==> config.mk <==
export PLATFORM = asap7
export DESIGN_NAME = sprinkler_valve_driver
export DESIGN_NICKNAME = d
export VERILOG_FILES = /design/src/rtl/sprinkler_valve_driver.sv
export SDC_FILE = /design/constraint.sdc
export NUM_CORES = 1
export LEC_CHECK = 0
export ABC_CLOCK_PERIOD_IN_PS = 355
export BUFFER_PORTS_ARGS = -buffer_cell BUFx2_ASAP7_75t_R
export CAP_MARGIN = 20
export CORE_MARGIN = 2
export CORE_UTILIZATION = 45
export CORNER = BC
export DETAILED_ROUTE_END_ITERATION = 10
export GPL_TIMING_DRIVEN = 0
export SYNTH_ARGS = -nofsm -noshare
export SYNTH_HDL_FRONTEND = slang
export SYNTH_SLANG_ARGS = --single-unit
==> constraint.sdc <==
# times in ps, capacitances in fF
create_clock -name clk -period 355 [get_ports clk]
set_input_delay 53.25 -clock clk [delete_from_list [all_inputs] [get_ports clk]]
set_output_delay 53.25 -clock clk [all_outputs]
set_load 1 [all_outputs]
==> src/rtl/sprinkler_valve_driver.sv <==
// sprinkler_valve_driver: interlocked two-solenoid driver with pull-in, PWM hold and dead time.
// SPRINKLER_VALVE_FAULT_LATCH_EN makes conflict sticky and forces both coils off until reset.
module sprinkler_valve_driver #(
  parameter int PULL_IN_CYCLES = 20,
  parameter int PWM_PERIOD     = 16,
  parameter int HOLD_DUTY      = 6,
  parameter int DEAD_CYCLES    = 8,
  parameter int CNT_W          = 16
) (
  input  logic clk,
  input  logic rst_n,
  input  logic cmd_a_open,
  input  logic cmd_b_open,
  output logic coil_a,
  output logic coil_b,
  output logic a_active,
  output logic b_active,
  output logic conflict
);
  typedef enum logic [2:0] {IDLE, PULL_A, HOLD_A, PULL_B, HOLD_B, DEAD} state_t;
  localparam logic [CNT_W-1:0] PULL_LAST = CNT_W'(PULL_IN_CYCLES - 1);
  localparam logic [CNT_W-1:0] PWM_LAST  = CNT_W'(PWM_PERIOD - 1);
  localparam logic [CNT_W-1:0] DEAD_LAST = CNT_W'(DEAD_CYCLES - 1);
  localparam logic [CNT_W-1:0] DUTY_LAST = CNT_W'(HOLD_DUTY - 1);
  state_t state, state_n;
  logic [CNT_W-1:0] timer, timer_n, pwm, pwm_n;
  logic a, b, halt, conflict_n, hold_n, duty_on;
  assign a = cmd_a_open;
  assign b = cmd_b_open;
`ifdef SPRINKLER_VALVE_FAULT_LATCH_EN
  assign conflict_n = conflict | (a & b);
  assign halt = conflict;
`else
  assign conflict_n = a & b;
  assign halt = 1'b0;
`endif
  always_comb begin
    state_n = IDLE;
    case (state)
      IDLE:    state_n = halt ? IDLE : (a & !b) ? PULL_A : (b & !a) ? PULL_B : IDLE;
      PULL_A:  state_n = (!a || halt) ? DEAD : (timer == PULL_LAST) ? HOLD_A : PULL_A;
      HOLD_A:  state_n = (!a || halt) ? DEAD : HOLD_A;
      PULL_B:  state_n = (!b || halt) ? DEAD : (timer == PULL_LAST) ? HOLD_B : PULL_B;
      HOLD_B:  state_n = (!b || halt) ? DEAD : HOLD_B;
      DEAD:    state_n = (timer == DEAD_LAST) ? IDLE : DEAD;
      default: state_n = IDLE;
    endcase
    hold_n  = (state_n == HOLD_A) || (state_n == HOLD_B);
    timer_n = (state_n != state) ? '0 : (&timer) ? timer : timer + 1'b1;
    pwm_n   = (hold_n && state_n == state) ? ((pwm == PWM_LAST) ? '0 : pwm + 1'b1) : '0;
    // a zero duty must never drive, so it cannot rely on the DUTY_LAST compare
    duty_on = (HOLD_DUTY != 0) && (pwm_n <= DUTY_LAST);
  end
  always_ff @(posedge clk or negedge rst_n) begin
    if (!rst_n) begin
      state    <= IDLE;
      timer    <= '0;
      pwm      <= '0;
      coil_a   <= 1'b0;
      coil_b   <= 1'b0;
      a_active <= 1'b0;
      b_active <= 1'b0;
      conflict <= 1'b0;
    end else begin
      state    <= state_n;
      timer    <= timer_n;
      pwm      <= pwm_n;
      coil_a   <= (state_n == PULL_A) || (state_n == HOLD_A && duty_on);
      coil_b   <= (state_n == PULL_B) || (state_n == HOLD_B && duty_on);
      a_active <= (state_n == PULL_A) || (state_n == HOLD_A);
      b_active <= (state_n == PULL_B) || (state_n == HOLD_B);
      conflict <= conflict_n;
    end
  end
endmodule

# After elaboration in Yosys (flattened, before gate mapping)

Index checks and enable logic that the tools add are counted.

Flip-flop bits (word level): 40
Input bits: 4
Output and inout bits: 5
Word-level logic and storage cells: 55

Add/sub/neg operators: 2
Order comparisons: 1
Equal/unequal tests: 15
Mux-type cells: 14
Bitwise logic cells: 3
Reduce and logical (&&, ||, !) cells: 12

Operators by type and width:

| cell                    | count |
|---|---|
| $mux W16                | 4 |
| $add A16 B1 Y16 const B | 2 |
| $pmux W3 S6             | 1 |
| $eq A16 B3 Y1 const B   | 1 |
| $eq A16 B4 Y1 const B   | 1 |
| $eq A16 B5 Y1 const B   | 1 |
| $le A16 B3 Y1 const B   | 1 |
| $reduce_and A16 Y1      | 1 |
| $mux W3                 | 5 |
| $eq A3 B2 Y1 const B    | 4 |
| $eq A3 B3 Y1 const B    | 3 |
| $eq A3 B1 Y1 const B    | 2 |
| $mux W2                 | 3 |
| $logic_or A1 B1 Y1      | 5 |
| $and A1 B1 Y1           | 3 |
| $eq A3 B3 Y1            | 1 |
| $logic_and A1 B1 Y1     | 3 |
| $logic_not A3 Y1        | 1 |
| $ne A3 B3 Y1            | 1 |
| $logic_not A1 Y1        | 2 |
| $ne A2 B2 Y1 const B    | 1 |
| $mux W1                 | 1 |

# Longest topological paths before layout

Gate-level depths: netlist of run 1.

Word-level depth: 12
Mapped depth: 9

# Worst setup path before layout of run 1

Ideal clock, no wire load.

Kind: register to register
Start: reg pwm[0]
End: reg coil_a
Library setup time: 14.7 ps
Data arrival time: 249.8 ps
Path slack: 90.5 ps
Cell stages (with the launch flop): 9
Path buffers: 1
Clock period less this slack: 264.5 ps
Path through: DFFASRHQNx1 > OR5x1 > OR3x1 > BUFx6f > OR4x1 > XNOR2x2 > AND3x1 > AND4x1 > OA21x2

Word-level cells in the longest chain between the ends: 6

RTL lines:

| item                                             | line | RTL |
|---|---|---|
| from (decl)                                      | 26   | `logic [CNT_W-1:0] timer, timer_n, pwm, pwm_n;` |
| from (signal assigned)                           | 67   | `pwm <= pwm_n;` |
| $add A16 B1 Y16 or $eq A16 B4 Y1 (tied branches) | 50   | `pwm_n = (hold_n && state_n == state) ? ((pwm == PWM_LAST) ? '0 : pwm + 1'b1) : '0;` |
| $mux W16 (*) (2 in series)                       | 50   |  |
| $le A16 B3 Y1 (*)                                | 52   | `duty_on = (HOLD_DUTY != 0) && (pwm_n <= DUTY_LAST);` |
| $logic_and A1 B1 Y1 (*)                          | 68   | `coil_a <= (state_n == PULL_A) \|\| (state_n == HOLD_A && duty_on);` |
| $logic_or A1 B1 Y1 (*)                           | 68   |  |
| to (signal assigned)                             | 68   |  |
| to (decl)                                        | 14   | `output logic coil_a,` |

Every way passes the cells marked *; elsewhere a longest branch is shown, timed or not.
A chain may end at the register's enable or synchronous reset.

# Final worst setup path of run 1

Ends and elaborated chain as after synthesis.

==> key figures, run 1 <==
Detailed routing
  • 1st-iter DRT viols: 101
  • Vias: 2238
  • Drt via density: 6.38
  • Drt drc: 0
  • Post-route ant nets: 0
  • Drt pass-1 iters: 3
  • Routed WL: 556 um
  • DR WL/cell: 1.58 um

Final layout
  • Layout Nets: 292
  • Commonest non-fill, non-tap cells in the layout: 40 x DFFASRHQNx1, 40 x TIEHIx1, 22 x INVx1
  • Non-Filler Instances: 351
  • Area Growth Syn to Fin: 14.3%
  • Share of layout cells above drive strength 1: 27.0%
  • Finished Cell Area: 38.8 um^2
  • Fillers: 400
  • N_diodes: 0

Clocking
  • TritonCTS clock tree: done
  • Htree depth: 2
  • Postcts setup bufs: 0
  • CTS hold repair buffers: 0
  • Clk slew on worst S/H paths: 30 ps
  • Gates resized, CTS repair: 0
  • Clk buf depth: 2
  • Skew-Pair Late Insertion Delay: 40 ps
  • Num CTS Buffers: 5
  • Clk sink count: 40
  • Root Driver: BUFx2

Synthesis
  • Syn. warnings: 1
  • Register area share after synthesis: 44.7%
  • Cell count after synthesis: 234
  • Netlist cell types: 32
  • Mapped cell area: 33.9 um^2
  • Synth Register Bits: 40
  • Syn avg cell area: 0.145 um^2

Timing
  • RSZ-0062 raised after global routing: false
  • Measured slew at the worst slew-check pin: 133 ps
  • Tcrit/Tclk final: 80.0%
  • PnR worst setup slack: 71.1 ps
  • Final slew viol count: 0
  • Slew headroom: 58.5%
  • Setup TNS: 0 ps
  • Min Clock Period, post-route: 284 ps
  • Setup Skew: 4.04 ps
  • Final setup viols: 0
  • Final Hold Viols: 0
  • Min Hold Slack: 25.3 ps
  • Fmax: 3.52 GHz

Power and ir drop
  • Peak supply drop: 0.00321 V
  • Power density over the cells: 13200 nW/um^2
  • Comb power frac: 52.7%
  • P_int: 0.000289 W
  • Clock power share: 20.0%
  • Reg power frac: 27.3%
  • Sw Pwr: 0.000222 W
  • Leakage power: 18.7 nW
  • Switch share: 43.4%

Worst setup path
  • Reg2Reg Depth: 8
  • CP max-delay cell: DFFASRHQNx1
  • Critical path class: reg -> reg
  • CP cell instances: OR5x1 > OR3x1 > BUFx6f > OR4x1 > XNOR2x2 > AND3x1 > AND4x1 > OA21x2
  • Worst Setup SP: pwm[0]$_DFF_PN0_
  • Critical Path End: coil_a$_DFF_PN0_
  • Crit start category: register
  • CP arrival: 312 ps
  • Crit path largest cell delay: 58 ps
  • RR Endpoint: coil_a$_DFF_PN0_
  • R2R Path Start: pwm[0]$_DFF_PN0_
  • CP Max Fanout: 8
  • R2R Setup Slk: 71 ps
  • Crit end category: register
  • Critical Path RT: 383 ps

Worst hold path
  • Hold WC Path Type: in -> reg
  • Min-delay src: cmd_a_open

Place
  • Area after DPL: 38.0 um^2
  • Gpl congestion: 0.563
  • DPL Wire Length: 410 um
  • Pre-CTS setup slack: 76.7 ps
  • Port Buffer Count: 8
  • Placed Cells: 343

Die
  • DIE HEIGHT: 12.7 um
  • Num rows: 31
  • Die area: 161 um^2
  • Die X: 12.7 um
  • Initial core utilization: 47.2%
  • Core Area: 71.9 um^2
  • Boundary Pins: 9

Outcome
  • Status: finished clean

Global routing
  • Gr ovfl total: 0
  • Gr usage total: 4.33%
  • Largest net degree at the start of global routing: 41
  • Number of global-route vias before repair: 1953
  • First-pass GRT wire length: 940 um

Run
  • Number of max-cap violations: 0
[worst min path at each step]
stage,endpoint,depth (start not counted)
5_1_grt,conflict$_DFF_PN0_,2
3_3_place_gp,timer[10]$_DFFE_PN0P_,1
6_report,conflict$_DFF_PN0_,2
3_5_place_dp,timer[10]$_DFFE_PN0P_,1
4_1_cts,conflict$_DFF_PN0_,2
2_1_floorplan,a_active$_DFF_PN0_,0
[metal layers]
layer	vias up	GRT usage, %	wire length (um)
M3	83	7.78	261
M4	10	1.32	38
M7	-	0	0
M6	0	0	0
M1	882	-	-
M5	0	1.13	13
M2	1263	11.0	243
[synth_stat cells]
cell / count / area share (%)
OA21x2: 6 / 1.8
OR4x1: 8 / 2.4
AO32x1: 1 / 0.34
OR2x2: 9 / 2.3
OR4x2: 1 / 0.34
OR3x1: 18 / 4.6
AOI211x1: 3 / 1.5
OA22x2: 1 / 0.43
OA211x2: 8 / 2.8
AND4x1: 12 / 3.6
AOI22x1: 1 / 0.43
AND3x2: 1 / 0.30
AND2x2: 12 / 3.1
NOR2x1: 10 / 2.6
AND5x1: 2 / 0.69
AOI21x1: 6 / 2.1
TIEHIx1: 1 / 0.13
XNOR2x1: 2 / 1.0
AND3x1: 19 / 4.9
AO21x1: 8 / 2.1
INVx2: 2 / 0.34
NOR3x1: 2 / 0.95
BUFx3: 2 / 0.52
OR5x1: 2 / 0.69
NAND2x1: 9 / 2.3
XOR2x2: 6 / 2.8
BUFx6f: 1 / 0.43
INVx1: 22 / 2.8
BUFx2: 5 / 1.1
XNOR2x2: 8 / 3.8
DFFASRHQNx1: 40 / 45
OAI21x1: 6 / 2.1
[registers in the layout (all words and copies together), names as in the netlist]
signal	count
a_active	1
b_active	1
coil_a	1
coil_b	1
conflict	1
pwm	16
state	3
timer	16
[cell families after synthesis]
| logic type | share of synthesized area [%] |
|---|---|
| simple gates | 28.8 |
| buf+inv | 5.20 |
| compound gates | 13.5 |
| xor+xnor | 7.65 |
| other cells | 0.129 |
| flops | 44.7 |
[layout make-up]
| type | count | area (um^2) | share of cell area, % |
|---|---|---|---|
| Multi-Input combinational cell | 161 | 17.0 | 43.7 |
| Tap cell | 62 | 1.81 | 4.66 |
| Clock inverter | 2 | 0.160 | 0.414 |
| Buffer | 8 | 0.685 | 1.77 |
| Tie cell | 40 | 1.75 | 4.51 |
| Clock buffer | 6 | 0.598 | 1.54 |
| Inverter | 24 | 1.08 | 2.78 |
| Sequential cell | 40 | 15.2 | 39.1 |
| Timing Repair Buffer | 8 | 0.583 | 1.50 |
[power by group through the flow]
| stage | Clock (W) | Sequential, W | Combinational [W] |
|---|---|---|---|
| detailed placement | 0 | 0.000143 | 0.000270 |
| global route | 0.000110 | 0.000140 | 0.000285 |
| finish | 0.000102 | 0.000139 | 0.000269 |
| global placement | 0 | 0.000143 | 0.000271 |
| floorplan | 0 | 0.000142 | 0.000234 |
| CTS | 0.000104 | 0.000140 | 0.000271 |
[critical path: cells and delay by family (launching register included)]
family | cells | cell delay, ps
flip-flops | 1 | 58
AO/OA/AOI/OAI | 1 | 17
XOR/XNOR | 1 | 25
AND/OR/NAND/NOR | 5 | 153
buffers and inverters | 1 | 16
[through the flow]
step | utilization, % | total power (W)
floorplan | - | 0.000376
global placement | 52.9 | 0.000414
detailed placement | 52.9 | 0.000414
CTS | 54.0 | 0.000515
global route | 54.0 | 0.000535
finish | 54.0 | 0.000511
Power figures use the tool's default switching activity.
==> run 2, diff against run 1 <==
Settings changed: ABC_AREA set to 1, ABC_CLOCK_PERIOD_IN_PS 355 to 300.
Clock period 355 ps to 300 ps, I/O delays scaled along.
==> key figures, run 2 <==
Timing
  • Final Hold Viols: 0 (unchanged)
  • Measured slew at the worst slew-check pin: 142 ps (was 133 ps)
  • Final setup viols: 0 (unchanged)
  • Min Clock Period, post-route: 286 ps (was 284 ps)
  • Final slew viol count: 0 (unchanged)
  • RSZ-0062 raised after global routing: false (unchanged)
  • Tcrit/Tclk final: 95.4% (was 80.0%)
  • Fmax: 3.49 GHz (was 3.52 GHz)
  • Slew headroom: 55.6% (was 58.5%)
  • Setup TNS: 0 ps (unchanged)
  • Setup Skew: 3.52 ps (was 4.04 ps)

Power and ir drop
  • P_int: 0.000356 W (was 0.000289 W)
  • Power density over the cells: 15700 nW/um^2 (was 13200 nW/um^2)
  • Switch share: 48.9% (was 43.4%)
  • Final Power: 0.000697 W (was 0.000511 W)
  • Leakage power: 21.7 nW (was 18.7 nW)
  • Comb power frac: 55.9% (was 52.7%)
  • Peak supply drop: 0.00675 V (was 0.00321 V)
  • Clock power share: 17.0% (was 20.0%)
  • Sw Pwr: 0.000340 W (was 0.000222 W)
  • Reg power frac: 27.0% (was 27.3%)

Clocking
  • Gates resized, CTS repair: 0 (unchanged)
  • Clk slew on worst S/H paths: 28 ps (was 30 ps)
  • TritonCTS clock tree: done (unchanged)
  • Clk buf depth: 2 (unchanged)
  • Htree depth: 2 (unchanged)
  • CTS hold repair buffers: 0 (unchanged)
  • Root Driver: BUFx2 (unchanged)
  • Num CTS Buffers: 5 (unchanged)
  • Postcts setup bufs: 0 (unchanged)
  • Skew-Pair Late Insertion Delay: 40 ps (about the same)
  • Clk sink count: 40 (unchanged)

Global routing
  • Gr ovfl total: 0 (unchanged)
  • Largest net degree at the start of global routing: 41 (unchanged)
  • Gr usage total: 4.19% (was 4.33%)
  • Number of global-route vias before repair: 2179 (was 1953)
  • First-pass GRT wire length: 997 um (was 940 um)

Worst setup path
  • CP arrival: 313 ps (was 312 ps)
  • Worst Setup SP: timer[0]$_DFFE_PN0P_ (was pwm[0]$_DFF_PN0_)
  • Crit start category: register (unchanged)
  • Buf/Inv on CP: 3 (was 1)
  • CP cell instances: NOR2x2 > INVx3 > NOR2x2 > NAND2x2 > NOR2x2 > NAND3x1 > INVx1 > NOR2x1 > AOI21x1 > NAND3x2 > BUFx12f > AOI21x1 > NOR2x1 > NAND2x2 > NOR3x1 (was OR5x1 > OR3x1 > BUFx6f > OR4x1 > XNOR2x2 > AND3x1 > AND4x1 > OA21x2)
  • CP Max Fanout: 10 (was 8)
  • Reg2Reg Depth: 15 (was 8)
  • Stages on the worst setup path: 15 (was 8)
  • Kind of cell adding the most delay to the critical path: simple AND/OR/NAND/NOR gates (unchanged)
  • Critical Path RT: 327 ps (was 383 ps)
  • R2R Setup Slk: 14 ps (was 71 ps)
  • CP max-delay cell: DFFASRHQNx1 (unchanged)
  • Crit end category: register (unchanged)
  • Most frequent cell on the critical path: NOR2x2
  • Crit path largest cell delay: 58 ps (about the same)
  • R2R Path Start: timer[0]$_DFFE_PN0P_ (was pwm[0]$_DFF_PN0_)
  • RR Endpoint: coil_b$_DFF_PN0_ (was coil_a$_DFF_PN0_)
  • Critical path class: reg -> reg (unchanged)

Final layout
  • Share of layout cells above drive strength 1: 21.5% (was 27.0%)
  • N_diodes: 0 (unchanged)
  • Top Registers: pwm (16), timer (16), state (3) (unchanged)
  • Layout Nets: 338 (was 292)
  • Multi-input gate area: 21.4 um^2 (was 17.0 um^2)
  • Commonest non-fill, non-tap cell in the layout: INVx1
  • FF+latch area: 15.2 um^2 (unchanged)
  • Area Growth Syn to Fin: 13.0% (was 14.3%)
  • Fillers: 465 (was 400)
  • Non-Filler Instances: 403 (was 351)
  • Commonest non-fill, non-tap cells in the layout: 42 x INVx1, 40 x DFFASRHQNx1, 40 x TIEHIx1 (was 40 x DFFASRHQNx1, 40 x TIEHIx1, 22 x INVx1)

Synthesis
  • Syn avg cell area: 0.141 um^2 (was 0.145 um^2)
  • Top_reg_cell synth: DFFASRHQNx1 (unchanged)
  • Cell count after synthesis: 279 (was 234)
  • Largest area contributor in the netlist: DFFASRHQNx1 (unchanged)
  • Mapped cell area: 39.3 um^2 (was 33.9 um^2)
  • Most common cell in the netlist: INVx1 (was DFFASRHQNx1)
  • Most frequent cells after synthesis: 42 x INVx1, 40 x DFFASRHQNx1, 39 x NOR2x1 (was 40 x DFFASRHQNx1, 22 x INVx1, 19 x AND3x1)
  • Share of the synthesized area in the top cell type: 38.6% (was 44.7%)
  • Synth area leaders: DFFASRHQNx1 39%, NOR2x1 8.7%, NAND2x1 6.5% (was DFFASRHQNx1 45%, AND3x1 4.9%, OR3x1 4.6%)
  • Async SR Flop Fraction: 100% (unchanged)
  • Syn. warnings: 1 (unchanged)
  • Register area share after synthesis: 38.6% (was 44.7%)
  • Netlist cell types: 31 (was 32)
  • Synth Register Bits: 40 (unchanged)

Die
  • Die X: 13.3 um (was 12.7 um)
  • Core Area: 85.3 um^2 (was 71.9 um^2)
  • Boundary Pins: 9 (unchanged)
  • Die area: 178 um^2 (was 161 um^2)
  • DIE HEIGHT: 13.3 um (was 12.7 um)
  • Num rows: 34 (was 31)
  • Initial core utilization: 46.1% (was 47.2%)

Detailed routing
  • DR WL/cell: 1.42 um (was 1.58 um)
  • WL M2: 265 um (was 243 um)
  • Routed WL: 573 um (was 556 um)
  • M4 wire length: 31 um (was 38 um)
  • Drt drc: 0 (unchanged)
  • M3 wire len: 266 um (was 261 um)
  • 1st-iter DRT viols: 51 (was 101)
  • Drt pass-1 iters: 2 (was 3)
  • Vias: 2351 (was 2238)
  • Post-route ant nets: 0 (unchanged)
  • Drt via density: 5.83 (was 6.38)

Place
  • Gpl congestion: 0.539 (was 0.563)
  • Port Buffer Count: 8 (unchanged)
  • DPL Wire Length: 437 um (was 410 um)
  • Placed Cells: 394 (was 343)

Worst hold path
  • Hold WC Path Type: in -> async (was in -> reg)

Run
  • Number of max-cap violations: 0 (unchanged)

Outcome
  • Status: finished clean (unchanged)
## run 2: per-layer routing
layer / part of all wire [%] / vias up / global-route usage [%]
M7: 0 / - / 0
M4: 5.4 / 9 / 1.11
M3: 46 / 57 / 8.01
M5: 1.6 / 0 / 0.999
M2: 46 / 1335 / 10.2
M6: 0 / 0 / 0
M1: - / 950 / -
## run 2: per-stage QoR
step	hold WS (ps)	instance area [um^2]	worst slack, ps	utilization (%)
after global placement	44.5	43.6	14.0	51.1
after detailed placement	45.0	43.6	12.5	51.1
after floorplan	28.1	41.0	34.5	-
final	19.5	44.4	13.7	52.1
after CTS	19.0	44.3	10.7	52.0
after global routing	17.6	44.4	0.549	52.1
## run 2: cell families (layout without fill, tap and decap cells)
kind of cell | after synthesis | in the layout | synth area share (%)
xor+xnor | 20 | 20 | 8.20
other cells | 1 | 40 | 0.111
flops | 40 | 40 | 38.6
simple gates | 124 | 124 | 33.4
compound gates | 44 | 44 | 12.9
buf+inv | 50 | 67 | 6.79
## run 2: layout make-up
class / count / area share, %
Buffer: 4 / 1.31
Clock buffer: 7 / 1.51
Clock inverter: 1 / 0.164
Inverter: 46 / 4.70
Multi-Input combinational cell: 188 / 48.2
Sequential cell: 40 / 34.2
Tap cell: 68 / 4.47
Tie cell: 40 / 3.94
Timing Repair Buffer: 9 / 1.51
## run 2: power by group through the flow
stage,clock network [W],registers [W],logic (W)
floorplan,0,0.000190,0.000345
global placement,0,0.000193,0.000389
detailed placement,0,0.000194,0.000391
CTS,0.000122,0.000189,0.000392
global route,0.000128,0.000190,0.000412
finish,0.000119,0.000188,0.000390
## run 2: how the worst max path moves through the flow
stage | endpoint | slack, ps
2_1_floorplan | timer[13]$_DFFE_PN0P_ | 35
3_3_place_gp | coil_b$_DFF_PN0_ | 14
3_5_place_dp | coil_b$_DFF_PN0_ | 13
4_1_cts | coil_a$_DFF_PN0_ | 11
5_1_grt | coil_a$_DFF_PN0_ | 0.5
6_report | coil_b$_DFF_PN0_ | 14
==> run 3, diff against run 2 <==
Settings changed: PLACE_DENSITY set to 0.59.
==> key figures, run 3 (same netlist as run 2, synthesis figures left out) <==
Timing
  • Final Hold Viols: 0 (unchanged)
  • Setup TNS: 0 ps (unchanged)
  • Final slew viol count: 0 (unchanged)
  • RSZ-0062 raised after global routing: false (unchanged)
  • Final setup viols: 0 (unchanged)
  • Setup Skew: 3.87 ps (was 3.52 ps)
  • Measured slew at the worst slew-check pin: 128 ps (was 142 ps)
  • Slew headroom: 60.1% (was 55.6%)
  • Min Clock Period, post-route: 287 ps (was 286 ps)
  • Tcrit/Tclk final: 95.8% (was 95.4%)
  • Fmax: 3.48 GHz (was 3.49 GHz)

Clocking
  • Clk slew on worst S/H paths: 29 ps (was 28 ps)
  • TritonCTS clock tree: done (unchanged)
  • Clk buf depth: 2 (unchanged)
  • Postcts setup bufs: 0 (unchanged)
  • Num CTS Buffers: 5 (unchanged)
  • Gates resized, CTS repair: 0 (unchanged)
  • Htree depth: 2 (unchanged)
  • CTS hold repair buffers: 0 (unchanged)
  • Clk sink count: 40 (unchanged)
  • Skew-Pair Late Insertion Delay: 40 ps (about the same)
  • Root Driver: BUFx2 (unchanged)

Power and ir drop
  • Final Power: 0.000692 W (was 0.000697 W)
  • Peak supply drop: 0.00631 V (was 0.00675 V)
  • Power density over the cells: 15600 nW/um^2 (was 15700 nW/um^2)
  • Leakage power: 21.6 nW (was 21.7 nW)

Die
  • Boundary Pins: 9 (unchanged)
  • Die X: 13.3 um (unchanged)
  • Initial core utilization: 46.1% (unchanged)
  • Num rows: 34 (unchanged)
  • Die area: 178 um^2 (unchanged)
  • Core Area: 85.3 um^2 (unchanged)
  • DIE HEIGHT: 13.3 um (unchanged)

Detailed routing
  • Drt drc: 0 (unchanged)
  • Vias: 2272 (was 2351)
  • Drt via density: 5.64 (was 5.83)
  • Routed WL: 567 um (was 573 um)
  • Post-route ant nets: 0 (unchanged)
  • DR WL/cell: 1.41 um (was 1.42 um)
  • 1st-iter DRT viols: 26 (was 51)
  • Drt pass-1 iters: 2 (unchanged)

Place
  • Placed Cells: 394 (unchanged)
  • Gpl congestion: 0.531 (was 0.539)
  • Port Buffer Count: 8 (unchanged)
  • DPL Wire Length: 438 um (was 437 um)

Worst setup path
  • CP arrival: 315 ps (was 313 ps)
  • CP Max Fanout: 10 (unchanged)
  • Crit start category: register (unchanged)
  • Critical Path RT: 328 ps (was 327 ps)
  • Critical path class: reg -> reg (unchanged)
  • Crit end category: register (unchanged)

Global routing
  • Gr ovfl total: 0 (unchanged)
  • Largest net degree at the start of global routing: 41 (unchanged)
  • Gr usage total: 4.07% (was 4.19%)
  • First-pass GRT wire length: 970 um (was 997 um)
  • Number of global-route vias before repair: 2109 (was 2179)

Run
  • Number of max-cap violations: 0 (unchanged)

Worst hold path
  • Hold WC Path Type: in -> reg (was in -> async)

Final layout
  • Non-Filler Instances: 403 (unchanged)
  • Share of layout cells above drive strength 1: 21.5% (unchanged)
  • Layout Nets: 338 (unchanged)
  • Commonest non-fill, non-tap cells in the layout: 42 x INVx1, 40 x DFFASRHQNx1, 40 x TIEHIx1 (unchanged)
  • Commonest non-fill, non-tap cell in the layout: INVx1 (unchanged)
  • Area Growth Syn to Fin: 12.9% (was 13.0%)
  • Top Registers: pwm (16), timer (16), state (3) (unchanged)
  • N_diodes: 0 (unchanged)

Outcome
  • Status: finished clean (unchanged)
==> run 3: cell count changes in the layout (fill, tap and decap cells not counted), sizes merged <==
cell	before	now
BUF	20	19
INV	47	48
==> run 3: where the power goes <==
| part | switching [W] | internal [W] | total (W) |
|---|---|---|---|
| clock network | 0.0000707 | 0.0000426 | 0.000113 |
| registers | 0.0000244 | 0.000163 | 0.000188 |
| logic | 0.000249 | 0.000142 | 0.000391 |
| total | 0.000344 | 0.000348 | 0.000692 |
==> run 3: layout make-up <==
class	instances	area [um^2]
tie	40	1.75
buffer	4	0.583
fill	483	40.9
clock buffer	6	0.539
multi-input combinational	188	21.4
tap	68	1.98
inverter	46	2.08
sequential	40	15.2
timing repair buffer	9	0.671
clock inverter	2	0.175
==> run 3: metal layers <==
| metal | up-vias | GRT usage (%) | routed length [um] |
|---|---|---|---|
| M7 | - | 0 | 0 |
| M4 | 7 | 1.22 | 23 |
| M1 | 950 | - | - |
| M5 | 0 | 0.976 | 9 |
| M3 | 49 | 7.74 | 266 |
| M2 | 1266 | 9.86 | 268 |
| M6 | 0 | 0 | 0 |
==> run 3: critical path: stages, from the launching register on <==
cell,delay [ps]
DFFASRHQNx1,55
BUFx3,20
OR4x1,33
OR5x1,43
NOR2x1,19
NAND2x1,16
NOR2x1,15
INVx1,13
OR4x1,28
BUFx6f,20
NAND2x2,9
==> run 3: final timing paths <==
check,start,end,slack [ps],depth (start not counted)
worst max-delay path,timer[0]$_DFFE_PN0P_,timer[3]$_DFFE_PN0P_,13,10
worst min-delay path,cmd_b_open,conflict$_DFF_PN0_,18,2
worst max register to register,timer[0]$_DFFE_PN0P_,timer[3]$_DFFE_PN0P_,13,10
worst min register to register,timer[12]$_DFFE_PN0P_,timer[12]$_DFFE_PN0P_,44,1
max in group asynchronous,rst_n,timer[9]$_DFFE_PN0P_,248,1
min in group asynchronous,rst_n,pwm[2]$_DFF_PN0_,25,1
==> run 3: metrics by stage <==
stage	area [um^2]	hold WS [ps]	util, %	setup slack (ps)
finish	44.4	18.2	52.0	12.6
detailed placement	43.6	44.5	51.1	14.3
global placement	43.6	44.6	51.1	15.4
global route	44.4	15.7	52.0	0.787
floorplan	41.0	28.1	-	34.5
CTS	44.3	17.2	51.9	13.3
